===== config.mk =====
export PLATFORM = asap7
export DESIGN_NAME = pwm_multi_channel
export DESIGN_NICKNAME = d
export VERILOG_FILES = /design/src/rtl/pwm_multi_channel.sv
export SDC_FILE = /design/constraint.sdc
export NUM_CORES = 1
export LEC_CHECK = 0
export BUFFER_PORTS_ARGS = -buffer_cell BUFx2_ASAP7_75t_R
export CORE_ASPECT_RATIO = 1.75
export CORE_MARGIN = 1
export CORE_UTILIZATION = 45
export CORNER = BC
export CTS_BUF_LIST = BUFx8_ASAP7_75t_R BUFx16f_ASAP7_75t_R
export DETAILED_ROUTE_END_ITERATION = 16
export PLACE_DENSITY = 0.63
export SKIP_LAST_GASP = 1
export SYNTH_ARGS = -nofsm -noshare
export SYNTH_HDL_FRONTEND = slang
export SYNTH_SLANG_ARGS = --single-unit
export TNS_END_PERCENT = 30

===== constraint.sdc =====
# times in ps, capacitances in fF
create_clock -name clk -period 590 [get_ports clk]
set_input_delay 88.5 -clock clk [delete_from_list [all_inputs] [get_ports clk]]
set_output_delay 88.5 -clock clk [all_outputs]
set_load 1 [all_outputs]

===== src/rtl/pwm_multi_channel.sv =====
// Multi-channel PWM generator. One prescaled period counter (edge- or center-aligned)
// drives CHANNELS comparators, each with a double-buffered duty value.
module pwm_multi_channel #(
  parameter int WIDTH      = 8,
  parameter int CHANNELS   = 2,
  parameter int PRESCALE_W = 16
) (
  input  logic                      clk,
  input  logic                      rst,
  input  logic                      en,
  input  logic                      mode,
  input  logic [PRESCALE_W-1:0]     prescale,
  input  logic [CHANNELS*WIDTH-1:0] duty,
  input  logic                      duty_load,
  output logic [CHANNELS-1:0]       pwm_out,
  output logic                      period_start,
  output logic                      load_pending
);

  localparam logic [WIDTH-1:0] TOP    = {{(WIDTH-1){1'b1}}, 1'b0};
  localparam logic [WIDTH-1:0] TOP_M1 = TOP - 1'b1;
  localparam logic [WIDTH-1:0] ONE    = {{(WIDTH-1){1'b0}}, 1'b1};

  typedef enum logic {DIR_UP, DIR_DOWN} dir_e;

  logic [PRESCALE_W-1:0] pre_cnt_q, pre_cnt_d;
  logic [WIDTH-1:0]      cnt_q, cnt_d;
  dir_e                  dir_q, dir_d;
  logic                  mode_act_q, mode_act_d;
  logic [WIDTH-1:0]      shadow_q [CHANNELS];
  logic [WIDTH-1:0]      shadow_d [CHANNELS];
  logic [WIDTH-1:0]      active_q [CHANNELS];
  logic [WIDTH-1:0]      active_d [CHANNELS];
  logic                  load_pending_q, load_pending_d;
  logic [CHANNELS-1:0]   pwm_out_q, pwm_out_d;
  logic                  period_start_q, period_start_d;
  logic                  tick;
  logic                  boundary;

  always_comb begin
    // NOTE: every signal driven here gets a default first so no path can infer a latch.
    pre_cnt_d      = pre_cnt_q;
    cnt_d          = cnt_q;
    dir_d          = dir_q;
    mode_act_d     = mode_act_q;
    shadow_d       = shadow_q;
    active_d       = active_q;
    load_pending_d = load_pending_q;
    boundary       = 1'b0;
    tick           = en && (pre_cnt_q >= prescale);

    if (en) pre_cnt_d = tick ? '0 : pre_cnt_q + 1'b1;

    if (tick) begin
      if (!mode_act_q) begin
        if (cnt_q == TOP) begin
          cnt_d    = '0;
          boundary = 1'b1;
        end else begin
          cnt_d = cnt_q + 1'b1;
        end
      end else if (dir_q == DIR_UP) begin
        cnt_d = cnt_q + 1'b1;
        if (cnt_q == TOP_M1) dir_d = DIR_DOWN;
      end else begin
        cnt_d = cnt_q - 1'b1;
        if (cnt_q == ONE) begin
          dir_d    = DIR_UP;
          boundary = 1'b1;
        end
      end
    end

    // Commit reads the shadow before any same-cycle load overwrites it.
    if (boundary) begin
      mode_act_d = mode;
      if (mode != mode_act_q) dir_d = DIR_UP;
      if (load_pending_q) begin
        active_d       = shadow_q;
        load_pending_d = 1'b0;
      end
    end

    if (duty_load) begin
      for (int i = 0; i < CHANNELS; i++) shadow_d[i] = duty[i*WIDTH +: WIDTH];
      load_pending_d = 1'b1;
    end

    period_start_d = boundary;
    for (int i = 0; i < CHANNELS; i++) pwm_out_d[i] = en && (cnt_q < active_q[i]);
  end

  // NOTE: state registers use non-blocking assignments so all of them update from the same pre-edge values.
  always_ff @(posedge clk) begin
    if (rst) begin
      pre_cnt_q      <= '0;
      cnt_q          <= '0;
      dir_q          <= DIR_UP;
      mode_act_q     <= 1'b0;
      shadow_q       <= '{default: '0};
      active_q       <= '{default: '0};
      load_pending_q <= 1'b0;
      pwm_out_q      <= '0;
      period_start_q <= 1'b0;
    end else begin
      pre_cnt_q      <= pre_cnt_d;
      cnt_q          <= cnt_d;
      dir_q          <= dir_d;
      mode_act_q     <= mode_act_d;
      shadow_q       <= shadow_d;
      active_q       <= active_d;
      load_pending_q <= load_pending_d;
      pwm_out_q      <= pwm_out_d;
      period_start_q <= period_start_d;
    end
  end

  assign pwm_out      = pwm_out_q;
  assign period_start = period_start_q;
  assign load_pending = load_pending_q;

endmodule


# Word-level counts from Yosys, hierarchy flattened

Cells that the tools add are included.

Multiplexer cells: 18
Add/sub/neg operators: 3
$lt $le $gt $ge: 3
Equal/unequal tests: 4
Reduce and logical (&&, ||, !) cells: 5

Operators with widths:

| cell                                                                  | count |
|---|---|
| 8-bit two-way mux                                                     | 3 |
| 16-bit by 1-bit adder with 16-bit output, second input constant       | 1 |
| 8-bit equality test, second input constant                            | 2 |
| 16-bit >= comparator                                                  | 1 |
| 8-bit < comparator                                                    | 2 |
| 16-bit two-way mux                                                    | 1 |
| 1-bit two-way mux                                                     | 14 |
| 8-bit by 1-bit adder with 8-bit output, second input constant         | 1 |
| 8-bit by 1-bit equality test with 1-bit output, second input constant | 1 |
| 8-bit by 1-bit subtractor with 8-bit output, second input constant    | 1 |
| 1-bit logical AND                                                     | 3 |
| 2-bit AND reduction                                                   | 1 |
| 2-bit nonzero test                                                    | 1 |
| 1-bit inequality test                                                 | 1 |

Output and inout bits: 4
Logic and storage cells: 44
Bits of input ports: 37
Register bits after elaboration: 62

# Logic depth before layout (Yosys ltp)

Gate-level depths: netlist (run 1).

Depth after elaboration: 7
Gate-level depth with buffers: 8
Depth with buffers taken out: 6

# Worst setup path before layout (run 1)

Ideal clock, no wire load.

Path type: input -> register
From: input en
To: register pre_cnt_q[15]
Data required time: 574.6 ps
Path buffers: 2
Library setup time: 15.4 ps
Path slack: 305.8 ps
Arrival time: 268.9 ps
Stages on the path: 8
Path through: BUFx2 -> INVx1 -> OR4x1 -> BUFx3 -> OR5x1 -> OR3x1 -> NAND2x1 -> AND4x2

Word-level cells in the longest chain between the ends: 2

RTL lines:

| item                 | RTL line | RTL |
|---|---|---|
| from (decl)          | 10       | `input logic en,` |
| 1-bit logical AND    | 50       | `tick = en && (pre_cnt_q >= prescale);` |
| 16-bit two-way mux   | 52       | `if (en) pre_cnt_d = tick ? '0 : pre_cnt_q + 1'b1;` |
| to (signal assigned) | 106      | `pre_cnt_q <= pre_cnt_d;` |
| to (decl)            | 26       | `logic [PRESCALE_W-1:0] pre_cnt_q, pre_cnt_d;` |

Parallel ways exist; a longest one is shown, timed or not.
A chain may end at the register's enable or synchronous reset.

# Worst setup path after layout (run 1)

From: input prescale[7]
To: register active_q[10] (netlist name)

Word-level cells in the longest chain between the ends: 4

RTL lines:

| item                                 | RTL line | RTL |
|---|---|---|
| from (decl)                          | 12       | `input logic [PRESCALE_W-1:0] prescale,` |
| 16-bit >= comparator                 | 50       |  |
| 1-bit logical AND                    | 50       |  |
| 1-bit two-way mux                    | 54       | `if (tick) begin` |
| 2-bit AND reduction (no source line) | n/a      |  |
| to (signal assigned)                 | 111      | `active_q <= active_d;` |
| to (decl)                            | 32       | `logic [WIDTH-1:0] active_q [CHANNELS];` |

No other way between the ends.

==> results of run 1 <==
## how the worst max path moves through the flow
stage               slack, ps                         end                      start
floorplan                 306  pre_cnt_q[15]$_SDFFE_PP0P_                         en
global placement          248    active_q[8]$_SDFFE_PP0P_                prescale[7]
detailed placement        244   active_q[10]$_SDFFE_PP0P_                prescale[7]
CTS                       290   active_q[10]$_SDFFE_PP0P_  pre_cnt_q[7]$_SDFFE_PP0P_
global route              277   active_q[10]$_SDFFE_PP0P_  pre_cnt_q[7]$_SDFFE_PP0P_
finish                    291   active_q[10]$_SDFFE_PP0P_                prescale[7]
## critical path: cells and delay by family
family | cells | cell delay (ps)
compound gates | 4 | 171
simple gates | 1 | 31
xor+xnor | 1 | 26
buf+inv | 1 | 13
## state kept, by name, indices dropped and copies added, names as in the netlist
name          flops
pre_cnt_q        16
active_q         16
pwm_out           2
mode_act_q        1
shadow_q         16
period_start      1
dir_q             1
cnt_q             8
load_pending      1
## metal layers
layer | GRT usage [%] | routed length (um) | vias to the layer above
M3 | 17.2 | 556 | 145
M2 | 13.1 | 346 | 2004
M7 | 0 | 0 | -
M6 | 0 | 0 | 0
M1 | - | - | 1528
M4 | 2.37 | 56 | 40
M5 | 3.10 | 40 | 0
## through the flow
| stage | total power, mW | std cells | utilization (%) |
|---|---|---|---|
| 3_3_place_gp | 0.204 | 530 | 48.8 |
| 4_1_cts | 0.371 | 546 | 51.0 |
| 6_report | 0.369 | 546 | 51.0 |
| 3_5_place_dp | 0.205 | 530 | 48.8 |
| 5_1_grt | 0.377 | 546 | 51.0 |
| 2_1_floorplan | 0.196 | 417 | - |
## cells by family after synthesis
| family | count (synthesis) | synth area share, % |
|---|---|---|
| and+or+nand+nor | 156 | 26.9 |
| AOI/OAI and AO/OA | 114 | 25.6 |
| DFF | 62 | 33.6 |
| buffers and inverters | 61 | 6.96 |
| xor gates and xnor gates | 20 | 5.96 |
| adders and majority gates | 4 | 0.975 |
## cell usage after synthesis, types with 2 or more instances
master and number:
MAJx2 4, DFFHQNx1 62, AND4x1 13, OAI21x1 7, AND2x2 9, OAI22x1 6, OA211x2 41, NOR2x1 41
NAND2x1 33, AND3x1 14, AOI211x1 4, XNOR2x2 12, AOI221x1 3, AOI21x1 3, AO21x1 25, NAND3x1 2
AO32x1 3, AO31x2 2, NOR3x1 2, BUFx2 32, OA21x2 8, AOI22x1 4, AO22x1 3, OR4x1 11
AND5x1 3, OR3x1 13, INVx1 27, OR5x1 3, OR2x2 11, XOR2x2 8
## layout make-up
class	count	area (um2)	area share (%)
clock buffer	13	2.42	4.04
clock inverter	3	0.160	0.268
inverter	27	1.18	1.97
multi-input combinational	294	32.0	53.4
sequential	62	18.1	30.2
tap	106	3.09	5.16
timing repair buffer	41	3.00	5.01
## power breakdown
part           switching, mW  internal, mW
sequential           0.00467         0.164
combinational         0.0155        0.0164
clock                 0.0611         0.108
total                 0.0812         0.288
==> impl_metrics.toml, run 1 <==
[synth]
yosysWarnings = 1
synth_top_area_share_pct = 33.6
ys_seq_elements = 62
ys_types = 38
syn_avg_cell_area_um2 = 0.129
syn_nets = 454
synth_area_leaders = "DFFHQNx1 (34%), OA211x2 (8.9%), NOR2x1 (6.7%), NAND2x1 (5.4%), BUFx2 (4.3%)"
ys.flop_type = "DFFHQNx1"
async_flop_share_pct = 0
yosysSeqAreaShare_pct = 33.6
syn_inst = 417
syn_area_um2 = 53.8
yosysTopAreaCell = "DFFHQNx1"

[timing]
drv_slew = 0
holdWs_ps = 43.1
relSlewSlack_pct = 37.2
period_share_pct = 50.6
max_freq_ghz = 3.35
finalHoldViolations = 0
setup_viol = 0
worst_pin_slew_ps = 201
final.setup_skew_ps = 2.71
rsz0062_at_grt = "no"
timing.setup.tns_ps = 0
setup_slack_ps = 291
fin_crit_ps = 299

[cells_and_area]
fillerInstances = 622
area_growth_pct = 11.3
antenna_cells = 0
final_cell_mix = "DFFHQNx1 (62), NOR2x1 (41), OA211x2 (41), BUFx2 (40), NAND2x1 (33)"
final_nets = 472
mostFrequentLayoutCell = "DFFHQNx1"
final_cell_area_um2 = 59.9
drive_above_1_share_pct = 35.5

[min_path]
hold_start = "dir_q$_SDFF_PP0_"
hold_end = "dir_q$_SDFF_PP0_"
hp-class = "reg -> reg"
whs_path_depth = 1

[placed_design]
port_buffers = 40
post-place-ws_ps = 244
place_hpwl_um = 760
place_congestion = 0.539
dpl_cell_area_um2 = 57.4

[critical_path]
r2r_end = "active_q[10]$_SDFFE_PP0P_"
cp.required_ps = 626
startpoint_type = "input pin"
cp-end-kind = "register"
slowest_delay_ps = 71
reg2reg_slack_ps = 292
cpMaxStageDelayCell = "AOI211x1"
crit_arrival_ps = 334
r2r_cells = 6
worst_path_most_repeated_cell = "AO21x1"
worst_r2r_startpoint = "pre_cnt_q[7]$_SDFFE_PP0P_"
worst-setup-path-type = "in -> reg"
path_cells = "BUFx2 -> XNOR2x2 -> OR5x1 -> AO21x1 -> AOI211x1 -> OAI21x1 -> AO21x1"
worstPathMaxFanout = 22

[global_route]
overflow = 0
track_usage_pct = 7.41
grt_pass1_vias = 3726
grt_pass1_wl_um = 1640
grt_max_degree = 44

[clock_tree]
cts_max_path_buffers = 2
cts_setup_buffers = 0
post_cts_resized = 0
ctsHoldBuffers = 0
h-tree-depth = 3
cts_root_buf = "BUFx8"
cts_tree = "built"
cts_sinks = 62
clk_latency_ps = 40
cts_buffers = 9
clk_pin_slew_ps = 11

[die]
fp.dieH_um = 16.5
pin_count = 41
row_count = 53
die_w_um = 10.3
core_area_um2 = 117
dieArea_um2 = 169
initial_core_util_pct = 45.8

[job]
max_cap_violations = 0

[pwr]
ir_worst_vdd_v = 0.00224
p_per_area_nw_per_um2 = 6160
p_leak_nw = 38.0

[route]
drc = 0
wl_um = 1000
vias = 3717
drt-pass1-iter-count = 4
antenna_left = 0
vias_per_cell = 6.81
wl_per_cell_um = 1.83
drt_iter0_markers = 51

[outcome]
status = "complete, no violations"
Power figures use the tool's default switching activity.
==> inputs of run 2 (changes only) <==
PLACE_DENSITY = 0.66   (was 0.63)
clock period = 250 ps   (was 590 ps; I/O delays follow)
==> run 2 against run 1 <==
- global-route usage grew 0.12 points
- core utilization increased by 2.0 points
- design area increased by 4.0%
- clock power increased by 120%
- power up 130%
- clock skew is 0.49 ps lower
- count of clock-buffer cells in the layout shrank 2
- sequential power is 140% higher
- critical path type is now reg -> reg
- critical endpoint is now pre_cnt_q[15]$_SDFFE_PP0P_
- largest power group is now registers
==> impl_metrics.toml, run 2 (synthesized netlist as in run 1, its figures left out) <==
[outcome]
status = "complete, no violations"

[clock_tree]
clk_pin_slew_ps = 11
cts_max_path_buffers = 2
post_cts_resized = 0
cts_root_buf = "BUFx8"
cts_tree = "built"
cts_setup_buffers = 0
h-tree-depth = 3
ctsHoldBuffers = 0
cts_sinks = 62
clk_latency_ps = 40
cts_buffers = 9

[route]
wl_m3_um = 589
route.m4.wl_um = 52
wl_um = 1020
vias = 3838
drc = 0
drt-pass1-iter-count = 3
wl_per_cell_um = 1.78
antenna_left = 0
wl_m2_um = 341
drt_iter0_markers = 69
vias_per_cell = 6.69

[critical_path]
startpoint_type = "register"
r2r_end = "pre_cnt_q[15]$_SDFFE_PP0P_"
cp.depth = 6
cp.required_ps = 282
reg2reg_slack_ps = 12
cp-end-kind = "register"
path_cells = "OR4x1 -> OR4x1 -> OR5x1 -> OR3x1 -> NAND2x1 -> AND4x2"
crit_path_end = "pre_cnt_q[15]$_SDFFE_PP0P_"
cpMaxStageDelayCell = "OR5x1"
cp_top_family = "simple AND/OR/NAND/NOR gates"
worst_path_most_repeated_cell = "OR4x1"
r2r_cells = 6
slowest_delay_ps = 47
crit_start = "pre_cnt_q[4]$_SDFFE_PP0P_"
cp_num_buf_inv = 0
worstPathMaxFanout = 7
worst-setup-path-type = "reg -> reg"
crit_arrival_ps = 270
worst_r2r_startpoint = "pre_cnt_q[4]$_SDFFE_PP0P_"

[timing]
worst_pin_slew_ps = 108
final.setup_skew_ps = 2.22
period_share_pct = 95.3
timing.setup.tns_ps = 0
fin_crit_ps = 238
drv_slew = 0
max_freq_ghz = 4.20
setup_viol = 0
relSlewSlack_pct = 66.1
rsz0062_at_grt = "no"
finalHoldViolations = 0
setup_slack_ps = 11.8

[cells_and_area]
drive_above_1_share_pct = 39.3
reg.largest.list = "active_q x16, pre_cnt_q x16, shadow_q x16"
post-route-util_pct = 53.1
final_nets = 501
final_cell_mix = "DFFHQNx1 (62), NOR2x1 (41), OA211x2 (41), BUFx2 (40), NAND2x1 (33)"
antenna_cells = 0
final_cells = 574
mostFrequentLayoutCell = "DFFHQNx1"
area_growth_pct = 15.8

[global_route]
grt_max_degree = 43
track_usage_pct = 7.54
grt_pass1_wl_um = 1660
grt_pass1_vias = 3755
overflow = 0

[pwr]
p_total_uw = 840
p_per_area_nw_per_um2 = 13500
ir_worst_vdd_v = 0.00380
p_leak_nw = 41.6

[job]
max_cap_violations = 0

[die]
pin_count = 41
core_area_um2 = 117
die_w_um = 10.3
row_count = 53
initial_core_util_pct = 45.8
dieArea_um2 = 169
fp.dieH_um = 16.5

[placed_design]
place_congestion = 0.564
place_hpwl_um = 813
place_inst = 559
port_buffers = 40
post-place-ws_ps = 7.69

[min_path]
hp-class = "in -> reg"
run 2: cell count changes in the layout (fill, tap and decap cells not counted):
| cell | change |
|---|---|
| BUFx3 | +27 |
| BUFx6f | +2 |
| BUFx8 | -2 |
| INVx3 | +1 |
run 2: per-stage QoR:
stage | instance area [um2] | hold WS [ps]
after floorplan | 53.8 | 39.9
after global placement | 60.0 | 42.7
after detailed placement | 60.0 | 42.8
after CTS | 62.3 | 15.0
after global routing | 62.3 | 14.7
final | 62.3 | 15.6
run 2: worst min-delay path by stage:
stage	endpoint	cells past startpoint	from	slack [ps]
after CTS	load_pending$_SDFFE_PP0P_	2	duty_load	15
after detailed placement	dir_q$_SDFF_PP0_	1	dir_q$_SDFF_PP0_	43
after global placement	dir_q$_SDFF_PP0_	1	dir_q$_SDFF_PP0_	43
after global routing	load_pending$_SDFFE_PP0P_	2	duty_load	15
after floorplan	dir_q$_SDFF_PP0_	1	dir_q$_SDFF_PP0_	40
final	mode_act_q$_SDFFE_PP0P_	3	mode	16
run 2: power breakdown:
| group | switching (mW) | internal (mW) | total (mW) | leakage, nW |
|---|---|---|---|---|
| Sequential | 0.0112 | 0.386 | 0.397 | 10.1 |
| Clock | 0.144 | 0.221 | 0.365 | 1.98 |
| Combinational | 0.0372 | 0.0406 | 0.0778 | 29.5 |
| Total | 0.193 | 0.648 | 0.840 | 41.6 |
run 2: routing by layer:
metal	track usage, %	up-vias	part of all wire (%)
M1	-	1585	-
M2	12.5	2078	33
M3	18.5	139	58
M4	2.20	36	5.1
M5	2.88	0	3.9
M6	0	0	0
M7	0	-	0
run 2: final cells by class:
class	count	area, um2
fillers	635	55.1
multi-input cells	294	32.0
flip-flops and latches	62	18.1
repair buffers	70	5.66
well taps	106	3.09
clock buffers	11	2.07
inverters	27	1.18
clock inverters	4	0.233
run 2: worst min-delay path, cell delays in order:
cell	delay, ps
BUFx2	12
AOI211x1	8
AOI211x1	8
==> inputs of run 3 (changes only) <==
SETUP_SLACK_MARGIN = 40.0   (was not set)
==> run 3 against run 2 <==
- non-clock buffer count up 13
- highest routed layer unchanged
- critical path depth up 1
- routed wire length up 3.7%
- clock power down 7.9%
- power down 3.4%
- hold slack worse by 2.4 ps
- register-to-register slack better by 16 ps
- sequential share of layout area down 0.66 points
- die area unchanged
- critical path type unchanged
- setup slack better by 16 ps
==> impl_metrics.toml, run 3 (synthesized netlist as in run 1, its figures left out) <==
[global_route]
track_usage_pct = 7.85
overflow = 0
grt_pass1_wl_um = 1710
grt_max_degree = 43
grt_pass1_vias = 3762

[die]
core_area_um2 = 117
die_w_um = 10.3
initial_core_util_pct = 45.8
row_count = 53
dieArea_um2 = 169
fp.dieH_um = 16.5
pin_count = 41

[cells_and_area]
mostFrequentLayoutCell = "DFFHQNx1"
multi_input_comb_area_um2 = 32.4
fillerInstances = 630
final_cells = 587
reg.largest.list = "active_q x16, pre_cnt_q x16, shadow_q x16"
area_growth_pct = 18.7
final_cell_mix = "DFFHQNx1 (60), OA211x2 (41), BUFx2 (41), NOR2x1 (40), BUFx3 (37)"
drive_above_1_share_pct = 42.2
antenna_cells = 0
final_nets = 515
seq_area_um2 = 18.1

[timing]
period_share_pct = 89.0
relSlewSlack_pct = 74.0
drv_slew = 0
finalHoldViolations = 0
setup_viol = 0
rsz0062_at_grt = "yes"
fin_crit_ps = 223
worst_pin_slew_ps = 83.2
max_freq_ghz = 4.49
final.setup_skew_ps = 2.41
timing.setup.tns_ps = 0

[critical_path]
cp_num_buf_inv = 1
slowest_delay_ps = 50
worst-setup-path-type = "reg -> reg"
cp-end-kind = "register"
path_cells = "OA211x2 -> OR4x1 -> AO21x2 -> BUFx6f -> AO211x2 -> AND2x2 -> AND4x1"
crit_arrival_ps = 258
cpMaxStageDelayCell = "DFFHQNx2"
worstPathMaxFanout = 16
startpoint_type = "register"
cp_top_family = "compound AO/OA/AOI/OAI gates"
cp.required_ps = 286

[placed_design]
place_congestion = 0.564
port_buffers = 40
place_hpwl_um = 783
place_inst = 555

[route]
drt_iter0_markers = 51
drc = 0
vias_per_cell = 6.62
wl_um = 1060
wl_m3_um = 626
wl_m2_um = 336
drt-pass1-iter-count = 3
vias = 3884
antenna_left = 0
route.m4.wl_um = 56
wl_per_cell_um = 1.81

[pwr]
p_leak_nw = 44.1
ir_worst_vdd_v = 0.00435
p_per_area_nw_per_um2 = 12700

[min_path]
hp-class = "in -> reg"

[clock_tree]
clk_latency_ps = 40
cts_tree = "built"
cts_max_path_buffers = 2
cts_root_buf = "BUFx8"
ctsHoldBuffers = 0
cts_sinks = 62
clk_pin_slew_ps = 11
cts_buffers = 9
h-tree-depth = 3

[outcome]
status = "complete, no violations"

[job]
max_cap_violations = 0
==> run 3: cell count changes in the layout (fill, tap and decap cells not counted), moves of 2 or more <==
cell	before	now
BUFx6f	2	5
DFFHQNx1	62	60
DFFHQNx2	0	2
BUFx3	28	37
==> run 3: power by group <==
part | internal, mW | switching [mW] | total (mW)
Sequential | 0.386 | 0.0112 | 0.398
Combinational | 0.0408 | 0.0375 | 0.0783
Clock | 0.201 | 0.135 | 0.336
==> run 3: final timing paths <==
kind,startpoint,end,slack (ps),cells after the start
setup reg to reg,pre_cnt_q[0]$_SDFFE_PP0P_,pre_cnt_q[6]$_SDFFE_PP0P_,27,7
hold / removal,duty_load,load_pending$_SDFFE_PP0P_,13,2
setup / recovery,pre_cnt_q[0]$_SDFFE_PP0P_,pre_cnt_q[6]$_SDFFE_PP0P_,27,7
hold reg to reg,dir_q$_SDFF_PP0_,dir_q$_SDFF_PP0_,46,1
==> run 3: metrics by stage <==
step                hold slack (ps)  worst slack (ps)  instance area, um2  total power, mW  util [%]
floorplan                      41.9              17.4                54.2            0.463         -
global placement               45.1              4.91                59.9            0.485      51.0
detailed placement             45.0              3.80                59.9            0.486      51.0
CTS                            12.5              27.6                63.6            0.814      54.2
global route                   11.9              20.8                63.9            0.828      54.4
finish                         13.1              27.4                63.9            0.812      54.4
==> run 3: layout make-up <==
type                    count  area share [%]
well taps                 106            4.84
inverters                  27            1.87
repair buffers             83            10.9
clock inverters             3           0.251
flip-flops and latches     62            28.3
multi-input cells         295            50.8
clock buffers              11            3.01
==> run 3: routing by layer <==
layer	up-vias	share of wire (%)	GRT usage, %
M1	1615	-	-
M2	2091	32	12.8
M3	142	59	19.6
M4	36	5.3	2.11
M5	0	4.0	3.22
M6	0	0	0
M7	-	0	0
==> run 3: timing repair <==
action / in CTS / in global routing
pin swaps: 21 / 1
setup buffers: 12 / 2
gates cloned: 4 / 0
endpoints found under the setup margin: 44 / 41
gates resized for setup: 6 / 1
